Note: the PDK is modified. The flow below ran on ASAP7 with modified .lib files, in which the cells' delays, pin capacitances and power were randomly rescaled. The results are therefore not those of the original ASAP7. The other PDK files (.lef, .gds, wire RC) are unchanged.

<file path="src/rtl/accel_pkg.sv">
// Shared types and constants for the compute sequencer.
package accel_pkg;

    localparam int unsigned ADDR_W = 15;   // input/weight buffer address width
    localparam int unsigned OP_W   = 4;    // output buffer address width
    localparam int unsigned RD_LAT = 1;    // buffer read latency in cycles

    typedef enum logic [2:0] {
        S_IDLE  = 3'd0,
        S_CLEAR = 3'd1,
        S_FEED  = 3'd2,
        S_FLUSH = 3'd3,
        S_WRITE = 3'd4,
        S_DONE  = 3'd5
    } seq_state_e;

endpackage

</file>
<file path="src/rtl/skew_shift.sv">
// Valid delay line producing the per-lane skewed feed_valid for the array.
// Lane i sees the read enable delayed by RD_LAT+i cycles; clr_i empties the line.
module skew_shift
    import accel_pkg::*;
#(
    parameter int unsigned ARR_SIZE = 4
) (
    input  logic                clk,
    input  logic                rst,
    input  logic                clr_i,
    input  logic                valid_i,
    output logic [ARR_SIZE-1:0] valid_o
);

    localparam int unsigned DEPTH = RD_LAT + ARR_SIZE - 1;

    logic [DEPTH-1:0] line_q;

    // Shift the read enable in at bit 0; reset and clear both empty the line.
    always_ff @(posedge clk) begin
        if (rst || clr_i) begin
            line_q <= '0;
        end else begin
            line_q <= DEPTH'({line_q, valid_i});
        end
    end

    assign valid_o = line_q[DEPTH-1:RD_LAT-1];

endmodule

</file>
<file path="src/rtl/compute_sequencer.sv">
// Job sequencer for a systolic array: clears accumulators, streams k_len
// input/weight reads, flushes the array, then writes ARR_SIZE result rows.
// Optional feature: define SEQ_ABORT_EN to honour the abort input.
module compute_sequencer
    import accel_pkg::*;
#(
    parameter int unsigned ARR_SIZE = 4,
    parameter int unsigned K_W      = 8
) (
    input  logic                clk,
    input  logic                rst,
    input  logic                start,
    input  logic [K_W-1:0]      k_len,
    input  logic [ADDR_W-1:0]   inp_base,
    input  logic [ADDR_W-1:0]   wt_base,
    input  logic [OP_W-1:0]     op_addr,
    input  logic                abort,
    output logic                ready,
    output logic                busy,
    output logic                done,
    output logic                aborted,
    output logic                err,
    output logic                inp_rd_en,
    output logic [ADDR_W-1:0]   inp_rd_addr,
    output logic                wt_rd_en,
    output logic [ADDR_W-1:0]   wt_rd_addr,
    output logic [ARR_SIZE-1:0] feed_valid,
    output logic                acc_reset,
    output logic                acc_capture,
    output logic [OP_W-1:0]     acc_op_addr
);

    localparam int unsigned FL_W  = $clog2(2 * ARR_SIZE);
    localparam int unsigned CNT_W = (K_W > FL_W) ? K_W : FL_W;

    seq_state_e        state_q, state_d;
    logic [CNT_W-1:0]  cnt_q, cnt_d;
    logic [K_W-1:0]    k_len_q;
    logic [ADDR_W-1:0] inp_base_q;
    logic [ADDR_W-1:0] wt_base_q;
    logic [OP_W-1:0]   op_addr_q;
    logic              err_q;
    logic              aborted_q;

    logic accept;
    logic zero_req;
    logic last_feed;
    logic abort_hit;

    assign accept    = (state_q == S_IDLE) && start && (k_len != '0);
    assign zero_req  = (state_q == S_IDLE) && start && (k_len == '0);
    assign last_feed = (cnt_q == (CNT_W'(k_len_q) - CNT_W'(1)));

`ifdef SEQ_ABORT_EN
    assign abort_hit = abort && ((state_q == S_CLEAR) || (state_q == S_FEED) ||
                                 (state_q == S_FLUSH) || (state_q == S_WRITE));
`else
    logic unused_abort;
    assign unused_abort = abort;
    assign abort_hit    = 1'b0;
`endif

    // State and phase counter register.
    always_ff @(posedge clk) begin
        if (rst) begin
            state_q <= S_IDLE;
            cnt_q   <= '0;
        end else begin
            state_q <= state_d;
            cnt_q   <= cnt_d;
        end
    end

    // Job fields are captured on accept; err/aborted are one-cycle status pulses.
    always_ff @(posedge clk) begin
        if (rst) begin
            k_len_q    <= '0;
            inp_base_q <= '0;
            wt_base_q  <= '0;
            op_addr_q  <= '0;
            err_q      <= 1'b0;
            aborted_q  <= 1'b0;
        end else begin
            if (accept) begin
                k_len_q    <= k_len;
                inp_base_q <= inp_base;
                wt_base_q  <= wt_base;
                op_addr_q  <= op_addr;
            end
            err_q     <= zero_req;
            aborted_q <= abort_hit;
        end
    end

    // Next-state and phase counter sequencing.
    always_comb begin
        state_d = state_q;
        cnt_d   = cnt_q;
        case (state_q)
            S_IDLE: begin
                cnt_d = '0;
                if (accept) begin
                    state_d = S_CLEAR;
                end
            end
            S_CLEAR: begin
                state_d = S_FEED;
                cnt_d   = '0;
            end
            S_FEED: begin
                if (last_feed) begin
                    state_d = S_FLUSH;
                    cnt_d   = '0;
                end else begin
                    cnt_d = cnt_q + CNT_W'(1);
                end
            end
            S_FLUSH: begin
                if (cnt_q == CNT_W'(2 * ARR_SIZE - 1)) begin
                    state_d = S_WRITE;
                    cnt_d   = '0;
                end else begin
                    cnt_d = cnt_q + CNT_W'(1);
                end
            end
            S_WRITE: begin
                if (cnt_q == CNT_W'(ARR_SIZE - 1)) begin
                    state_d = S_DONE;
                    cnt_d   = '0;
                end else begin
                    cnt_d = cnt_q + CNT_W'(1);
                end
            end
            S_DONE: begin
                state_d = S_IDLE;
                cnt_d   = '0;
            end
            default: begin
                state_d = S_IDLE;
                cnt_d   = '0;
            end
        endcase
        if (abort_hit) begin
            state_d = S_IDLE;
            cnt_d   = '0;
        end
    end

    // Output decode from the registered state and counter.
    always_comb begin
        ready       = (state_q == S_IDLE);
        busy        = (state_q != S_IDLE);
        done        = 1'b0;
        err         = err_q;
        aborted     = aborted_q;
        inp_rd_en   = 1'b0;
        inp_rd_addr = '0;
        wt_rd_en    = 1'b0;
        wt_rd_addr  = '0;
        acc_reset   = 1'b0;
        acc_capture = 1'b0;
        acc_op_addr = '0;
        case (state_q)
            S_CLEAR: acc_reset = 1'b1;
            S_FEED: begin
                inp_rd_en   = 1'b1;
                wt_rd_en    = 1'b1;
                inp_rd_addr = inp_base_q + ADDR_W'(cnt_q);
                wt_rd_addr  = wt_base_q + ADDR_W'(cnt_q);
            end
            S_WRITE: begin
                acc_capture = 1'b1;
                acc_op_addr = op_addr_q + OP_W'(cnt_q);
            end
            S_DONE: done = 1'b1;
            default: ;
        endcase
    end

    skew_shift #(
        .ARR_SIZE (ARR_SIZE)
    ) u_skew (
        .clk     (clk),
        .rst     (rst),
        .clr_i   (abort_hit),
        .valid_i (inp_rd_en),
        .valid_o (feed_valid)
    );

endmodule

</file>
<file path="config.mk">
export PLATFORM = asap7
export DESIGN_NAME = compute_sequencer
export DESIGN_NICKNAME = d
export VERILOG_FILES = /design/src/rtl/accel_pkg.sv /design/src/rtl/skew_shift.sv /design/src/rtl/compute_sequencer.sv
export SDC_FILE = /design/constraint.sdc
export NUM_CORES = 1
export LEC_CHECK = 0
export BUFFER_PORTS_ARGS = -buffer_cell BUFx2_ASAP7_75t_R
export CAP_MARGIN = 15
export CORE_UTILIZATION = 35
export CORNER = TC
export CTS_BUF_LIST = BUFx16f_ASAP7_75t_R
export DETAILED_ROUTE_END_ITERATION = 8
export PLACE_DENSITY_LB_ADDON = 0.12
export SYNTH_ARGS = -nofsm -noshare
export SYNTH_HDL_FRONTEND = slang
export SYNTH_HIERARCHICAL = 1
export SYNTH_MINIMUM_KEEP_SIZE = 0
export SYNTH_SLANG_ARGS = --single-unit
export TC_NLDM_LIB_FILES = /design/modified/asap7sc7p5t_AO_RVT_TT_nldm_211120.lib /design/modified/asap7sc7p5t_INVBUF_RVT_TT_nldm_220122.lib /design/modified/asap7sc7p5t_OA_RVT_TT_nldm_211120.lib /design/modified/asap7sc7p5t_SIMPLE_RVT_TT_nldm_211120.lib /design/modified/asap7sc7p5t_SEQ_RVT_TT_nldm_220123.lib
export TNS_END_PERCENT = 1
</file>
<file path="constraint.sdc">
# times in ps, capacitances in fF
create_clock -name clk -period 1950 [get_ports clk]
set_clock_uncertainty 10 [all_clocks]
set_input_delay 390 -clock clk [delete_from_list [all_inputs] [get_ports clk]]
set_output_delay 390 -clock clk [all_outputs]
set_load 1 [all_outputs]
</file>
<file path="asap7_excerpts/config.mk">
# Some lines of asap7/config.mk
# A value set with ?= is a default, which the design's own settings replace.
export DONT_USE_CELLS          = *x1p*_ASAP7* *xp*_ASAP7*
export DONT_USE_CELLS          += SDF* ICG*
export MIN_ROUTING_LAYER       ?= M2
export MIN_CLK_ROUTING_LAYER   ?= M4
export MAX_ROUTING_LAYER       ?= M7
</file>
<file path="asap7_excerpts/tech.lef">
# Some lines of asap7/lef/asap7_tech_1x_201209.lef
LAYER M2
  TYPE ROUTING ;
  DIRECTION HORIZONTAL ;
  WIDTH 0.018 ;
  PITCH 0.045 0.036 ;
END M2
LAYER M3
  TYPE ROUTING ;
  DIRECTION VERTICAL ;
  PITCH 0.036 ;
  WIDTH 0.018 ;
END M3
LAYER M4
  TYPE ROUTING ;
  DIRECTION HORIZONTAL ;
  PITCH 0.048 ;
  WIDTH 0.024 ;
END M4
LAYER M5
  TYPE ROUTING ;
  DIRECTION VERTICAL ;
  PITCH 0.048 ;
  WIDTH 0.024 ;
END M5
LAYER M6
  TYPE ROUTING ;
  DIRECTION HORIZONTAL ;
  PITCH 0.064 ;
  WIDTH 0.032 ;
END M6
LAYER M7
  TYPE ROUTING ;
  DIRECTION VERTICAL ;
  PITCH 0.064 ;
  WIDTH 0.032 ;
  TYPE ROUTING ;
  DIRECTION VERTICAL ;
END M7
# Some lines of asap7/lef/asap7sc7p5t_28_R_1x_220121a.lef
SITE asap7sc7p5t
  CLASS CORE ;
  SIZE 0.054 BY 0.270 ;
END asap7sc7p5t
</file>
<file path="asap7_excerpts/setRC.tcl">
# Some lines of asap7/setRC.tcl
# kohm/um and fF/um, for estimates until the routed wires are extracted.
set_layer_rc -layer M2 -resistance 4.62311E-02 -capacitance 1.84542E-01
set_layer_rc -layer M3 -resistance 3.63251E-02 -capacitance 1.53955E-01
set_layer_rc -layer M4 -resistance 2.03083E-02 -capacitance 1.89434E-01
set_layer_rc -layer M5 -resistance 1.93005E-02 -capacitance 1.71593E-01
set_layer_rc -layer M6 -resistance 1.18619E-02 -capacitance 1.76146E-01
set_layer_rc -layer M7 -resistance 1.25311E-02 -capacitance 1.47030E-01
set_wire_rc -signal -resistance 3.23151E-02 -capacitance 1.73323E-01
set_wire_rc -clock -resistance 5.13971E-02 -capacitance 1.44549E-01
</file>
<file path="asap7_excerpts/modified/cells.lib">
/* modified .lib (not the original values) */
/* Excerpt of the modified library that the flow read. It holds, for a selection of cell families,
   the type with the most instances after synthesis. It also covers part of the worst setup path
   after synthesis. Some of that path's arcs have their delay table, with only the index points near
   the path's slews and loads. Of an arc's conditions, only those that set its delay on the path are
   kept. Further tables are examples, with their first few index points only. Units and nominal
   conditions, the same in each file, are given once. Everything else is left out. */
/* /design/modified/asap7sc7p5t_AO_RVT_TT_nldm_211120.lib (modified) */
library (asap7sc7p5t_AO_RVT_TT_nldm_211120) {
  delay_model : table_lookup;
  capacitive_load_unit (1,ff);
  leakage_power_unit : "1pW";
  time_unit : "1ps";
  voltage_unit : "1V";
  nom_voltage : 0.7;
  lu_table_template (delay_template_7x7_x1) {
    variable_1 : input_net_transition;
    variable_2 : total_output_net_capacitance;
  }
  cell (AO21x1_ASAP7_75t_R) {
    area : 0.08748;
    leakage_power () {
      value : 160.16;
    }
    pin (Y) {
      direction : output;
      function : "(A1 * A2) + (B)";
      timing () {
        related_pin : "A1";
        timing_sense : positive_unate;
        timing_type : combinational;
        cell_rise (delay_template_7x7_x1) {
          index_1 ("5, 10");
          index_2 ("0.72, 1.44");
          values ( \
            "19.3528, 23.1512", \
            "20.6387, 24.4353" \
          );
        }
      }
    }
    pin (A1) {
      direction : input;
      capacitance : 0.43926;
    }
    pin (A2) {
      direction : input;
      capacitance : 0.450316;
    }
    pin (B) {
      direction : input;
      capacitance : 0.450882;
    }
  }
}
/* /design/modified/asap7sc7p5t_INVBUF_RVT_TT_nldm_220122.lib (modified) */
library (asap7sc7p5t_INVBUF_RVT_TT_nldm_211120) {
  lu_table_template (delay_template_7x7_x1) {
    variable_1 : input_net_transition;
    variable_2 : total_output_net_capacitance;
  }
  cell (BUFx2_ASAP7_75t_R) {
    area : 0.0729;
    leakage_power () {
      value : 174.625;
    }
    pin (Y) {
      direction : output;
      function : "A";
      timing () {
        related_pin : "A";
        timing_sense : positive_unate;
        timing_type : combinational;
        cell_fall (delay_template_7x7_x1) {
          index_1 ("20, 40, 80, 160");
          index_2 ("2.88, 5.76, 11.52");
          values ( \
            "33.5239, 40.0194, 52.2452", \
            "41.777, 48.3821, 60.5293", \
            "53.1809, 60.126, 72.4043", \
            "69.006, 76.4543, 89.0427" \
          );
        }
      }
    }
    pin (A) {
      direction : input;
      capacitance : 0.518251;
    }
  }
  cell (INVx1_ASAP7_75t_R) {
    area : 0.04374;
    leakage_power () {
      value : 85.9468;
    }
    pin (Y) {
      direction : output;
      function : "!A";
      timing () {
        related_pin : "A";
        timing_sense : negative_unate;
        timing_type : combinational;
        cell_rise (delay_template_7x7_x1) {
          index_1 ("5, 10, 20");
          index_2 ("0.72, 1.44, 2.88");
          values ( \
            "9.4628, 13.4825, 21.3384", \
            "11.9181, 15.9138, 23.7187", \
            "15.8827, 20.918, 28.9955" \
          );
        }
      }
    }
    pin (A) {
      direction : input;
      capacitance : 0.545537;
    }
  }
}
/* /design/modified/asap7sc7p5t_OA_RVT_TT_nldm_211120.lib (modified) */
library (asap7sc7p5t_OA_RVT_TT_nldm_211120) {
  lu_table_template (delay_template_7x7_x1) {
    variable_1 : input_net_transition;
    variable_2 : total_output_net_capacitance;
  }
  power_lut_template (power_template_7x7_x1) {
    variable_1 : input_transition_time;
    variable_2 : total_output_net_capacitance;
  }
  cell (OA211x2_ASAP7_75t_R) {
    area : 0.11664;
    leakage_power () {
      value : 342.243;
    }
    pin (Y) {
      direction : output;
      function : "(A1 * B * C) + (A2 * B * C)";
      timing () {
        related_pin : "A1";
        timing_sense : positive_unate;
        timing_type : combinational;
        cell_rise (delay_template_7x7_x1) {
          index_1 ("5, 10, 20");
          index_2 ("1.44, 2.88, 5.76");
          values ( \
            "25.0072, 28.987, 35.6316", \
            "26.3466, 30.3314, 36.9682", \
            "29.2887, 33.2591, 39.8763" \
          );
        }
      }
      internal_power () {
        related_pin : "C";
        when : "(!A1 * A2 * B)";
        rise_power (power_template_7x7_x1) {
          index_1 ("5, 10, 20");
          index_2 ("1.44, 2.88, 5.76");
          values ( \
            "0.224415, 0.231786, 0.241204", \
            "0.222064, 0.229602, 0.239667", \
            "0.22039, 0.22735, 0.236809" \
          );
        }
      }
    }
    pin (A1) {
      direction : input;
      capacitance : 0.53202;
    }
    pin (A2) {
      direction : input;
      capacitance : 0.56343;
    }
    pin (B) {
      direction : input;
      capacitance : 0.429255;
    }
    pin (C) {
      direction : input;
      capacitance : 0.440855;
    }
  }
}
/* /design/modified/asap7sc7p5t_SIMPLE_RVT_TT_nldm_211120.lib (modified) */
library (asap7sc7p5t_SIMPLE_RVT_TT_nldm_211120) {
  lu_table_template (delay_template_7x7_x1) {
    variable_1 : input_net_transition;
    variable_2 : total_output_net_capacitance;
  }
  power_lut_template (power_template_7x7_x1) {
    variable_1 : input_transition_time;
    variable_2 : total_output_net_capacitance;
  }
  cell (AND2x2_ASAP7_75t_R) {
    area : 0.08748;
    leakage_power () {
      value : 230.67;
    }
    pin (Y) {
      direction : output;
      function : "(A * B)";
    }
    pin (A) {
      direction : input;
      capacitance : 0.405994;
    }
    pin (B) {
      direction : input;
      capacitance : 0.44211;
    }
  }
  cell (AND2x4_ASAP7_75t_R) {
    area : 0.1458;
    pin (Y) {
      direction : output;
      function : "(A * B)";
      timing () {
        related_pin : "B";
        timing_sense : positive_unate;
        timing_type : combinational;
        cell_fall (delay_template_7x7_x1) {
          index_1 ("10, 20, 40");
          index_2 ("2.88, 5.76");
          values ( \
            "26.9367, 31.075", \
            "31.8402, 35.9695", \
            "40.3794, 44.5944" \
          );
        }
      }
    }
    pin (A) {
      direction : input;
      capacitance : 0.859169;
    }
    pin (B) {
      direction : input;
      capacitance : 0.82859;
    }
  }
  cell (FAx1_ASAP7_75t_R) {
    area : 0.20412;
    pin (CON) {
      direction : output;
      function : "(!A * !B) + (!A * !CI) + (!B * !CI)";
      timing () {
        related_pin : "CI";
        timing_sense : negative_unate;
        timing_type : combinational;
        when : "(A * !B)";
        cell_fall (delay_template_7x7_x1) {
          index_1 ("80, 160");
          index_2 ("1.44, 2.88, 5.76");
          values ( \
            "58.5101, 75.5809, 103.559", \
            "76.5167, 99.0346, 136.98" \
          );
        }
      }
    }
    pin (SN) {
      direction : output;
      function : "(A * B * !CI) + (A * !B * CI) + (!A * B * CI) + (!A * !B * !CI)";
    }
    pin (A) {
      direction : input;
      capacitance : 1.8635;
    }
    pin (B) {
      direction : input;
      capacitance : 2.03664;
    }
    pin (CI) {
      direction : input;
      capacitance : 1.52435;
    }
  }
  cell (MAJx2_ASAP7_75t_R) {
    area : 0.13122;
    leakage_power () {
      value : 232.036;
    }
    pin (Y) {
      direction : output;
      function : "(A * B) + (A * C) + (B * C)";
    }
    pin (A) {
      direction : input;
      capacitance : 0.60957;
    }
    pin (B) {
      direction : input;
      capacitance : 1.15026;
    }
    pin (C) {
      direction : input;
      capacitance : 0.97819;
    }
  }
  cell (NAND2x1_ASAP7_75t_R) {
    area : 0.08748;
    leakage_power () {
      value : 145.977;
    }
    pin (Y) {
      direction : output;
      function : "(!A) + (!B)";
      timing () {
        related_pin : "A";
        timing_sense : negative_unate;
        timing_type : combinational;
        cell_rise (delay_template_7x7_x1) {
          index_1 ("5, 10");
          index_2 ("0.72, 1.44, 2.88");
          values ( \
            "13.8015, 17.7439, 25.4333", \
            "16.083, 20.1548, 27.8185" \
          );
        }
      }
      internal_power () {
        related_pin : "B";
        rise_power (power_template_7x7_x1) {
          index_1 ("5, 10");
          index_2 ("0.72, 1.44, 2.88");
          values ( \
            "0.265636, 0.276203, 0.284761", \
            "0.255186, 0.263465, 0.273041" \
          );
        }
      }
    }
    pin (A) {
      direction : input;
      capacitance : 0.881263;
    }
    pin (B) {
      direction : input;
      capacitance : 0.881395;
    }
  }
  cell (NOR2x1_ASAP7_75t_R) {
    area : 0.08748;
    leakage_power () {
      value : 181.359;
    }
    pin (Y) {
      direction : output;
      function : "(!A * !B)";
      timing () {
        related_pin : "A";
        timing_sense : negative_unate;
        timing_type : combinational;
        cell_rise (delay_template_7x7_x1) {
          index_1 ("5, 10, 20");
          index_2 ("0.72, 1.44, 2.88");
          values ( \
            "15.7635, 20.5287, 29.9164", \
            "18.3173, 23.1201, 32.5566", \
            "22.372, 27.7164, 37.2034" \
          );
        }
      }
    }
    pin (A) {
      direction : input;
      capacitance : 0.911238;
    }
    pin (B) {
      direction : input;
      capacitance : 0.925634;
    }
  }
  cell (OR2x2_ASAP7_75t_R) {
    area : 0.08748;
    pin (Y) {
      direction : output;
      function : "(A) + (B)";
      timing () {
        related_pin : "A";
        timing_sense : positive_unate;
        timing_type : combinational;
        cell_fall (delay_template_7x7_x1) {
          index_1 ("20, 40");
          index_2 ("1.44, 2.88, 5.76");
          values ( \
            "33.8141, 38.0618, 45.1129", \
            "39.577, 43.8605, 50.9892" \
          );
        }
      }
    }
    pin (A) {
      direction : input;
      capacitance : 0.445911;
    }
    pin (B) {
      direction : input;
      capacitance : 0.458272;
    }
  }
  cell (OR3x1_ASAP7_75t_R) {
    area : 0.08748;
    leakage_power () {
      value : 159.046;
    }
    pin (Y) {
      direction : output;
      function : "(A) + (B) + (C)";
    }
    pin (A) {
      direction : input;
      capacitance : 0.520528;
    }
    pin (B) {
      direction : input;
      capacitance : 0.486695;
    }
    pin (C) {
      direction : input;
      capacitance : 0.486946;
    }
  }
  cell (TIELOx1_ASAP7_75t_R) {
    area : 0.04374;
    leakage_power () {
      value : 3.39396;
    }
    pin (L) {
      direction : output;
      function : "0";
    }
  }
  cell (XNOR2x1_ASAP7_75t_R) {
    area : 0.17496;
    pin (Y) {
      direction : output;
      function : "(A * B) + (!A * !B)";
      timing () {
        related_pin : "B";
        timing_sense : positive_unate;
        timing_type : combinational;
        when : "A";
        cell_fall (delay_template_7x7_x1) {
          index_1 ("20, 40");
          index_2 ("0.72, 1.44");
          values ( \
            "27.6891, 30.6471", \
            "34.7649, 37.7774" \
          );
        }
      }
    }
    pin (A) {
      direction : input;
      capacitance : 1.70191;
    }
    pin (B) {
      direction : input;
      capacitance : 1.69831;
    }
  }
  cell (XOR2x2_ASAP7_75t_R) {
    area : 0.16038;
    leakage_power () {
      value : 330.227;
    }
    pin (Y) {
      direction : output;
      function : "(A * !B) + (!A * B)";
    }
    pin (A) {
      direction : input;
      capacitance : 1.03134;
    }
    pin (B) {
      direction : input;
      capacitance : 1.08867;
    }
  }
}
/* /design/modified/asap7sc7p5t_SEQ_RVT_TT_nldm_220123.lib (modified) */
library (asap7sc7p5t_SEQ_RVT_TT_nldm_220123) {
  lu_table_template (delay_template_7x7) {
    variable_1 : input_net_transition;
    variable_2 : total_output_net_capacitance;
  }
  power_lut_template (passive_power_template_7x1) {
    variable_1 : input_transition_time;
  }
  cell (DFFHQNx1_ASAP7_75t_R) {
    area : 0.2916;
    leakage_power () {
      value : 381.363;
    }
    pin (QN) {
      direction : output;
      function : "IQN";
      timing () {
        related_pin : "CLK";
        timing_sense : non_unate;
        timing_type : rising_edge;
        cell_fall (delay_template_7x7) {
          index_1 ("5, 10");
          index_2 ("0.72, 1.44, 2.88");
          values ( \
            "75.3582, 84.0443, 97.8485", \
            "78.2446, 86.9284, 100.734" \
          );
        }
      }
    }
    pin (CLK) {
      direction : input;
      capacitance : 0.41302;
      internal_power () {
        when : "(!D * !QN)";
        fall_power (passive_power_template_7x1) {
          index_1 ("5, 10, 20");
          values ( \
            "0.665651, 0.66167, 0.654827" \
          );
        }
      }
    }
    pin (D) {
      direction : input;
      capacitance : 0.486175;
    }
    ff (IQN,IQNN) {
      clocked_on : "CLK";
      next_state : "!D";
    }
  }
}
</file>
Results with the modified .lib:
Word-level counts from Yosys, hierarchy flattened
Cells that the tools add are included.
W data, S select, Z words.
{"block": "word_totals", "ff_bits": 58, "in_bits": 46, "out_inout_bits": 47, "word_cells": 49}
{"block": "op_classes", "n_addsub": 5, "eq_ne": 12, "muxes": 16, "reduce_logical": 8}
{"cell": "$add A15 B8 Y15", "n": 2}
{"cell": "$mux W15", "n": 2}
{"cell": "$mux W8", "n": 3}
{"cell": "$pmux W8 S3", "n": 1}
{"cell": "$pmux W3 S5", "n": 1}
{"cell": "$mux W3", "n": 4}
{"cell": "$add A8 B1 Y8 const B", "n": 1}
{"cell": "$eq A8 B2 Y1 const B", "n": 1}
{"cell": "$eq A8 B3 Y1 const B", "n": 1}
{"cell": "$eq A8 B8 Y1", "n": 1}
{"cell": "$logic_not A8 Y1", "n": 1}
{"cell": "$reduce_bool A8 Y1", "n": 1}
{"cell": "$sub A8 B1 Y8 const B", "n": 1}
{"cell": "$eq A3 B2 Y1 const B", "n": 2}
{"cell": "$eq A3 B3 Y1 const B", "n": 2}
{"cell": "$ne A2 B2 Y1 const B", "n": 3}
{"cell": "$add A4 B4 Y4", "n": 1}
{"cell": "$mux W1", "n": 4}
{"cell": "$mux W4", "n": 1}
{"cell": "$reduce_and A4 Y1", "n": 1}
{"cell": "$eq A3 B1 Y1 const B", "n": 1}
{"cell": "$logic_and A1 B1 Y1", "n": 3}
{"cell": "$logic_not A3 Y1", "n": 1}
{"cell": "$reduce_bool A3 Y1", "n": 1}
{"cell": "$ne A2 B1 Y1 const B", "n": 1}

Depth between registers and ports, before layout
{"block": "depth", "ltp_word": 5, "ltp_mapped": 10, "mapped_depth_nobuf": 9}

Modules after synthesis
Netlist, hierarchy kept.
{"mod": "compute_sequencer", "n_inst": 1, "cells_per_inst": 434, "area_per_inst_um2": 55.258, "seq_area_each_um2": 15.746}
{"mod": "skew_shift", "n_inst": 1, "cells_per_inst": 14, "area_per_inst_um2": 2.143, "seq_area_each_um2": 1.166}

Worst setup path after synthesis
No wires, ideal clock.
{"block": "synth_path", "path_type": "reg-to-output", "start": "register cnt_q[0]", "end": "output inp_rd_addr[7]", "t_arrival_ps": 575.6, "required_time_ps": 1550.0, "slack_ps": 974.4, "path_stages_with_launch": 11, "n_path_buf": 1, "cell_sequence": "DFFHQNx1 -> BUFx2 -> OR2x2 -> FAx1 -> FAx1 -> MAJx2 -> MAJx2 -> MAJx2 -> MAJx2 -> XNOR2x1 -> AND2x4"}
{"block": "synth_via", "elab_chain_len": 2}
{"item": "start: declaration", "line": "compute_sequencer.sv:37", "rtl": "logic [CNT_W-1:0] cnt_q, cnt_d;"}
{"item": "start signal: assignment", "line": "compute_sequencer.sv:70", "rtl": "cnt_q <= cnt_d;"}
{"item": "$add A15 B8 Y15", "line": "compute_sequencer.sv:168", "rtl": "inp_rd_addr = inp_base_q + ADDR_W'(cnt_q);"}
{"item": "$mux W15", "line": "compute_sequencer.sv:163", "rtl": "case (state_q)"}
{"item": "end: declaration", "line": "compute_sequencer.sv:24", "rtl": "output logic [ADDR_W-1:0] inp_rd_addr,"}
Every way passes these cells.

Worst setup path in the final report
Ends and elaborated chain as after synthesis.

Cells and area after synthesis, for the excerpt's cell types
{"cell": "DFFHQNx1", "n": 58, "total_area_um2": 16.913}
{"cell": "OA211x2", "n": 46, "total_area_um2": 5.365}
{"cell": "NAND2x1", "n": 43, "total_area_um2": 3.762}
{"cell": "INVx1", "n": 38, "total_area_um2": 1.662}
{"cell": "AO21x1", "n": 30, "total_area_um2": 2.624}
{"cell": "AND2x2", "n": 27, "total_area_um2": 2.362}
{"cell": "BUFx2", "n": 22, "total_area_um2": 1.604}
{"cell": "XOR2x2", "n": 20, "total_area_um2": 3.208}
{"cell": "MAJx2", "n": 12, "total_area_um2": 1.575}
{"cell": "NOR2x1", "n": 10, "total_area_um2": 0.875}
{"cell": "OR3x1", "n": 10, "total_area_um2": 0.875}
{"cell": "FAx1", "n": 6, "total_area_um2": 1.225}
{"cell": "OR2x2", "n": 6, "total_area_um2": 0.525}
{"cell": "XNOR2x1", "n": 3, "total_area_um2": 0.525}
{"cell": "AND2x4", "n": 2, "total_area_um2": 0.292}
{"cell": "TIELOx1", "n": 1, "total_area_um2": 0.044}
{"cell": "types not in the excerpt (26)", "n": 114, "total_area_um2": 13.968}
{"cell": "all cells", "n": 448, "total_area_um2": 57.401}

Slew, load and delay along the worst setup path after synthesis
No wires, ideal clock.
{"block": "synth_launch", "path_type": "reg-to-output", "launch_clk_at_ps": 0.0}
{"cell": "DFFHQNx1", "pins": "CLK to QN", "edge_in_out": "rise to fall", "input_slew_ps": 0.0, "load_fF": 2.36, "arc_delay_ps": 90.0, "out_arrival_ps": 90.0}
{"cell": "BUFx2", "pins": "A to Y", "edge_in_out": "fall to fall", "input_slew_ps": 52.0, "load_fF": 7.19, "arc_delay_ps": 54.9, "out_arrival_ps": 144.9}
{"cell": "OR2x2", "pins": "A to Y", "edge_in_out": "fall to fall", "input_slew_ps": 36.6, "load_fF": 1.52, "arc_delay_ps": 38.8, "out_arrival_ps": 183.8}
{"cell": "FAx1", "pins": "CI to CON", "edge_in_out": "fall to rise", "input_slew_ps": 15.9, "load_fF": 2.07, "arc_delay_ps": 49.3, "out_arrival_ps": 233.1}
{"cell": "FAx1", "pins": "CI to CON", "edge_in_out": "rise to fall", "input_slew_ps": 113.1, "load_fF": 2.06, "arc_delay_ps": 74.2, "out_arrival_ps": 307.3}
{"cell": "MAJx2", "pins": "C to Y", "edge_in_out": "fall to fall", "input_slew_ps": 89.9, "load_fF": 0.98, "arc_delay_ps": 67.6, "out_arrival_ps": 375.0}
{"cell": "MAJx2", "pins": "C to Y", "edge_in_out": "fall to fall", "input_slew_ps": 19.6, "load_fF": 2.07, "arc_delay_ps": 49.9, "out_arrival_ps": 424.8}
{"cell": "MAJx2", "pins": "C to Y", "edge_in_out": "fall to fall", "input_slew_ps": 23.6, "load_fF": 0.98, "arc_delay_ps": 47.4, "out_arrival_ps": 472.3}
{"cell": "MAJx2", "pins": "C to Y", "edge_in_out": "fall to fall", "input_slew_ps": 16.6, "load_fF": 1.70, "arc_delay_ps": 47.2, "out_arrival_ps": 519.5}
{"cell": "XNOR2x1", "pins": "B to Y", "edge_in_out": "fall to fall", "input_slew_ps": 21.8, "load_fF": 0.83, "arc_delay_ps": 28.8, "out_arrival_ps": 548.3}
{"cell": "AND2x4", "pins": "B to Y", "edge_in_out": "fall to fall", "input_slew_ps": 16.4, "load_fF": 1.00, "arc_delay_ps": 27.4, "out_arrival_ps": 575.6}
{"block": "synth_path_end", "t_arrival_ps": 575.6, "required_time_ps": 1550.0, "slack_ps": 974.4}

Results with the modified .lib:
==> results_dict.tcl <==
set metrics [dict create \
    yosys_most_used_dff "DFFHQNx1" \
    clk_latency_ps 59 \
    maxCapViolCount 0 \
    grt.overflow.total 0 \
    vias 4109 \
    core-area_um2 162 \
    powerDensity_nw_per_um2 2870 \
    r2r_setup_slack_ps 1372 \
    finalNetCount 566 \
    synth_cells 448 \
    final_cells 613 \
    drive_gt1_frac 0.491 \
    dr.pass1.iters 4 \
    report.final.hold_viol_count 0 \
    rsz0062_at_grt "false" \
    finalCriticalPeriod_ps 1124 \
    dp_hpwl_um 886 \
    min_path_cells 1 \
    hold_path_class "flip-flop to flip-flop" \
    ys_seq_elements 58 \
    maxSlewHeadroom 0.246 \
    cp-end-kind "output port" \
    die_area_um2 219 \
    wl_per_cell_um 1.96 \
    status "complete, no violations" \
    antenna_left 0 \
    timing.rr.start "state_q[1]$_SDFFE_PP0P_" \
    cts_root_buffer "BUFx16f" \
    ys_types 42 \
    gp_congestion 0.532 \
    synth_area_per_cell_um2 0.128 \
    drv_slew 0 \
    tns_ps 0 \
    htreeDepth 3 \
    cts_tree "built" \
    place_area_um2 63.7 \
    holdPathEnd "u_skew/valid_o[1]$_SDFF_PP0_" \
    r2r_end "k_len_q[3]$_SDFFE_PP0P_" \
    ios 93 \
    netlist_area_um2 57.4 \
    synth_top_area_cell "DFFHQNx1" \
    crit_start "cnt_q[0]$_SDFF_PP0_" \
    antenna_cells 0 \
    cts_sinks 58 \
    ctsResizeCount 0 \
    dp_cells 597 \
    synth_area_leaders "DFFHQNx1, OA211x2, NAND2x1, XOR2x2, XNOR2x2" \
    worst_pin_slew_ps 241 \
    stdcell_area_um2 66.9 \
    routed_wl_mm 1.20 \
    synth_top_area_share 0.295 \
    critical_path_peak_fanout 13 \
    num_rows 47 \
    ir_drop_uv 836 \
    crit_required_ps 1550 \
    fp.dieH_um 14.8 \
    vias_per_cell 6.70 \
    p_leak_uw 0.0964 \
    utilization 0.414 \
    start_util 0.355 \
    setup_viol 0 \
    cts-buffers-inserted 9 \
    synthArstFlopShare 0 \
    m3_length_um 577 \
    worstHoldStart "u_skew/valid_o[0]$_SDFF_PP0_" \
    ctsHoldBuffers 0 \
    cp-start-kind "flip-flop" \
    track_usage 0.0706 \
    grt_max_degree 49 \
    m2_length_um 484 \
    grt_pass1_wl_mm 1.93 \
    finalCritPeriodShare 0.577 \
    yosysWarnings 33 \
    area_growth_pct 16.6 \
    die_width_um 14.8 \
    route.m4.wl_um 83 \
    drc 0 \
    arrival_ps 724 \
    clk_pin_slew_ps 12 \
    reg2regPathDepth 6 \
    port_buffers 90 \
    worstSetupPathType "flip-flop to output port" \
    grt_pass1_vias 4097 \
    cts.path.max_buffers 2 \
    whs_ps 89.3 \
    yosysSeqAreaShare 0.295 \
    fmax_ghz 0.889 \
    drtIter0Drc 103 \
    cts_setup_buffers 0 \
]
synth_stat cells, types with 3 or more instances:
master	count
DFFHQNx1	58
OA211x2	46
NAND2x1	43
INVx1	38
AO21x1	30
AND2x2	27
BUFx2	22
AND3x1	21
XOR2x2	20
XNOR2x2	17
MAJx2	12
BUFx3	10
NOR2x1	10
OR3x1	10
AND4x1	9
OAI21x1	7
AO32x1	6
FAx1	6
OR2x2	6
AOI21x1	5
NOR2x2	5
OR4x1	5
BUFx6f	4
INVx2	3
XNOR2x1	3
cells in the final DEF, fill, tap and decap left out, types with 6 or more instances in the layout:
cell type | synthesis | layout
OR2x2 | 6 | 6
OA211x2 | 46 | 46
INVx1 | 38 | 40
XOR2x2 | 20 | 20
INVx2 | 3 | 8
AO21x1 | 30 | 30
NOR2x1 | 10 | 10
DFFHQNx1 | 58 | 58
AND3x1 | 21 | 21
FAx1 | 6 | 6
OR3x1 | 10 | 10
BUFx16f | 0 | 9
OAI21x1 | 7 | 7
AO32x1 | 6 | 6
MAJx2 | 12 | 12
NAND2x1 | 43 | 43
BUFx2 | 22 | 90
AND4x1 | 9 | 9
XNOR2x2 | 17 | 17
AND2x2 | 27 | 27
state kept, by name, indices dropped and copies added (netlist names):
name / flops
cnt_q: 8
err: 1
inp_base_q: 15
k_len_q: 8
op_addr_q: 4
state_q: 3
u_skew/valid_o: 4
wt_base_q: 15
routing by layer:
layer	vias up	global-route usage	share of wire
M7	-	0	0
M6	0	0	0
M5	0	0.0256	0.048
M4	73	0.0257	0.069
M3	200	0.138	0.48
M2	2198	0.155	0.40
M1	1638	-	-
power by group:
part / switching (µW) / internal [µW] / leakage (µW)
clock network: 15.5 / 38.7 / 0.00641
logic: 29.7 / 39.6 / 0.0684
registers: 10.1 / 58.6 / 0.0216
worst max-delay path, stage by stage (launching register included):
cell	delay, ps
DFFHQNx1	157
OR2x2	60
FAx1	55
FAx1	82
MAJx2	70
MAJx2	53
MAJx2	50
MAJx2	52
XNOR2x1	32
AND2x4	27
BUFx2	27
logic make-up (layout without fill, tap and decap cells):
kind of cell / after synthesis / in the layout / synth area share
DFF: 58 / 58 / 0.295
and+or+nand+nor: 149 / 149 / 0.253
buffers and inverters: 78 / 148 / 0.0874
adders and majority gates: 18 / 18 / 0.0488
xor gates and xnor gates: 41 / 41 / 0.116
AOI/OAI and AO/OA: 103 / 103 / 0.199
other: 1 / 2 / 0.000762
cell type report:
cell class / instances / area (µm²)
sequential: 58 / 16.9
inverter: 41 / 1.84
fill: 857 / 94.8
clock buffer: 9 / 2.89
tie: 2 / 0.0875
tap: 94 / 2.74
clock inverter: 7 / 0.379
multi-input combinational: 311 / 35.4
timing repair buffer: 91 / 6.65
per-stage QoR:
stage               total power, µW  setup WS [ps]
CTS                             194            821
finish                          192            826
floorplan                       133            974
detailed placement              140            889
global route                    199            796
global placement                139            894
worst max-delay path by stage:
| stage | slack [ps] | endpoint |
|---|---|---|
| after CTS | 821 | inp_rd_addr[7] |
| after global routing | 796 | inp_rd_addr[7] |
| after detailed placement | 889 | inp_rd_addr[7] |
| after floorplan | 974 | inp_rd_addr[7] |
| after global placement | 894 | inp_rd_addr[7] |
| final | 826 | inp_rd_addr[7] |
No activity file was read; power rests on OpenSTA's default activity.
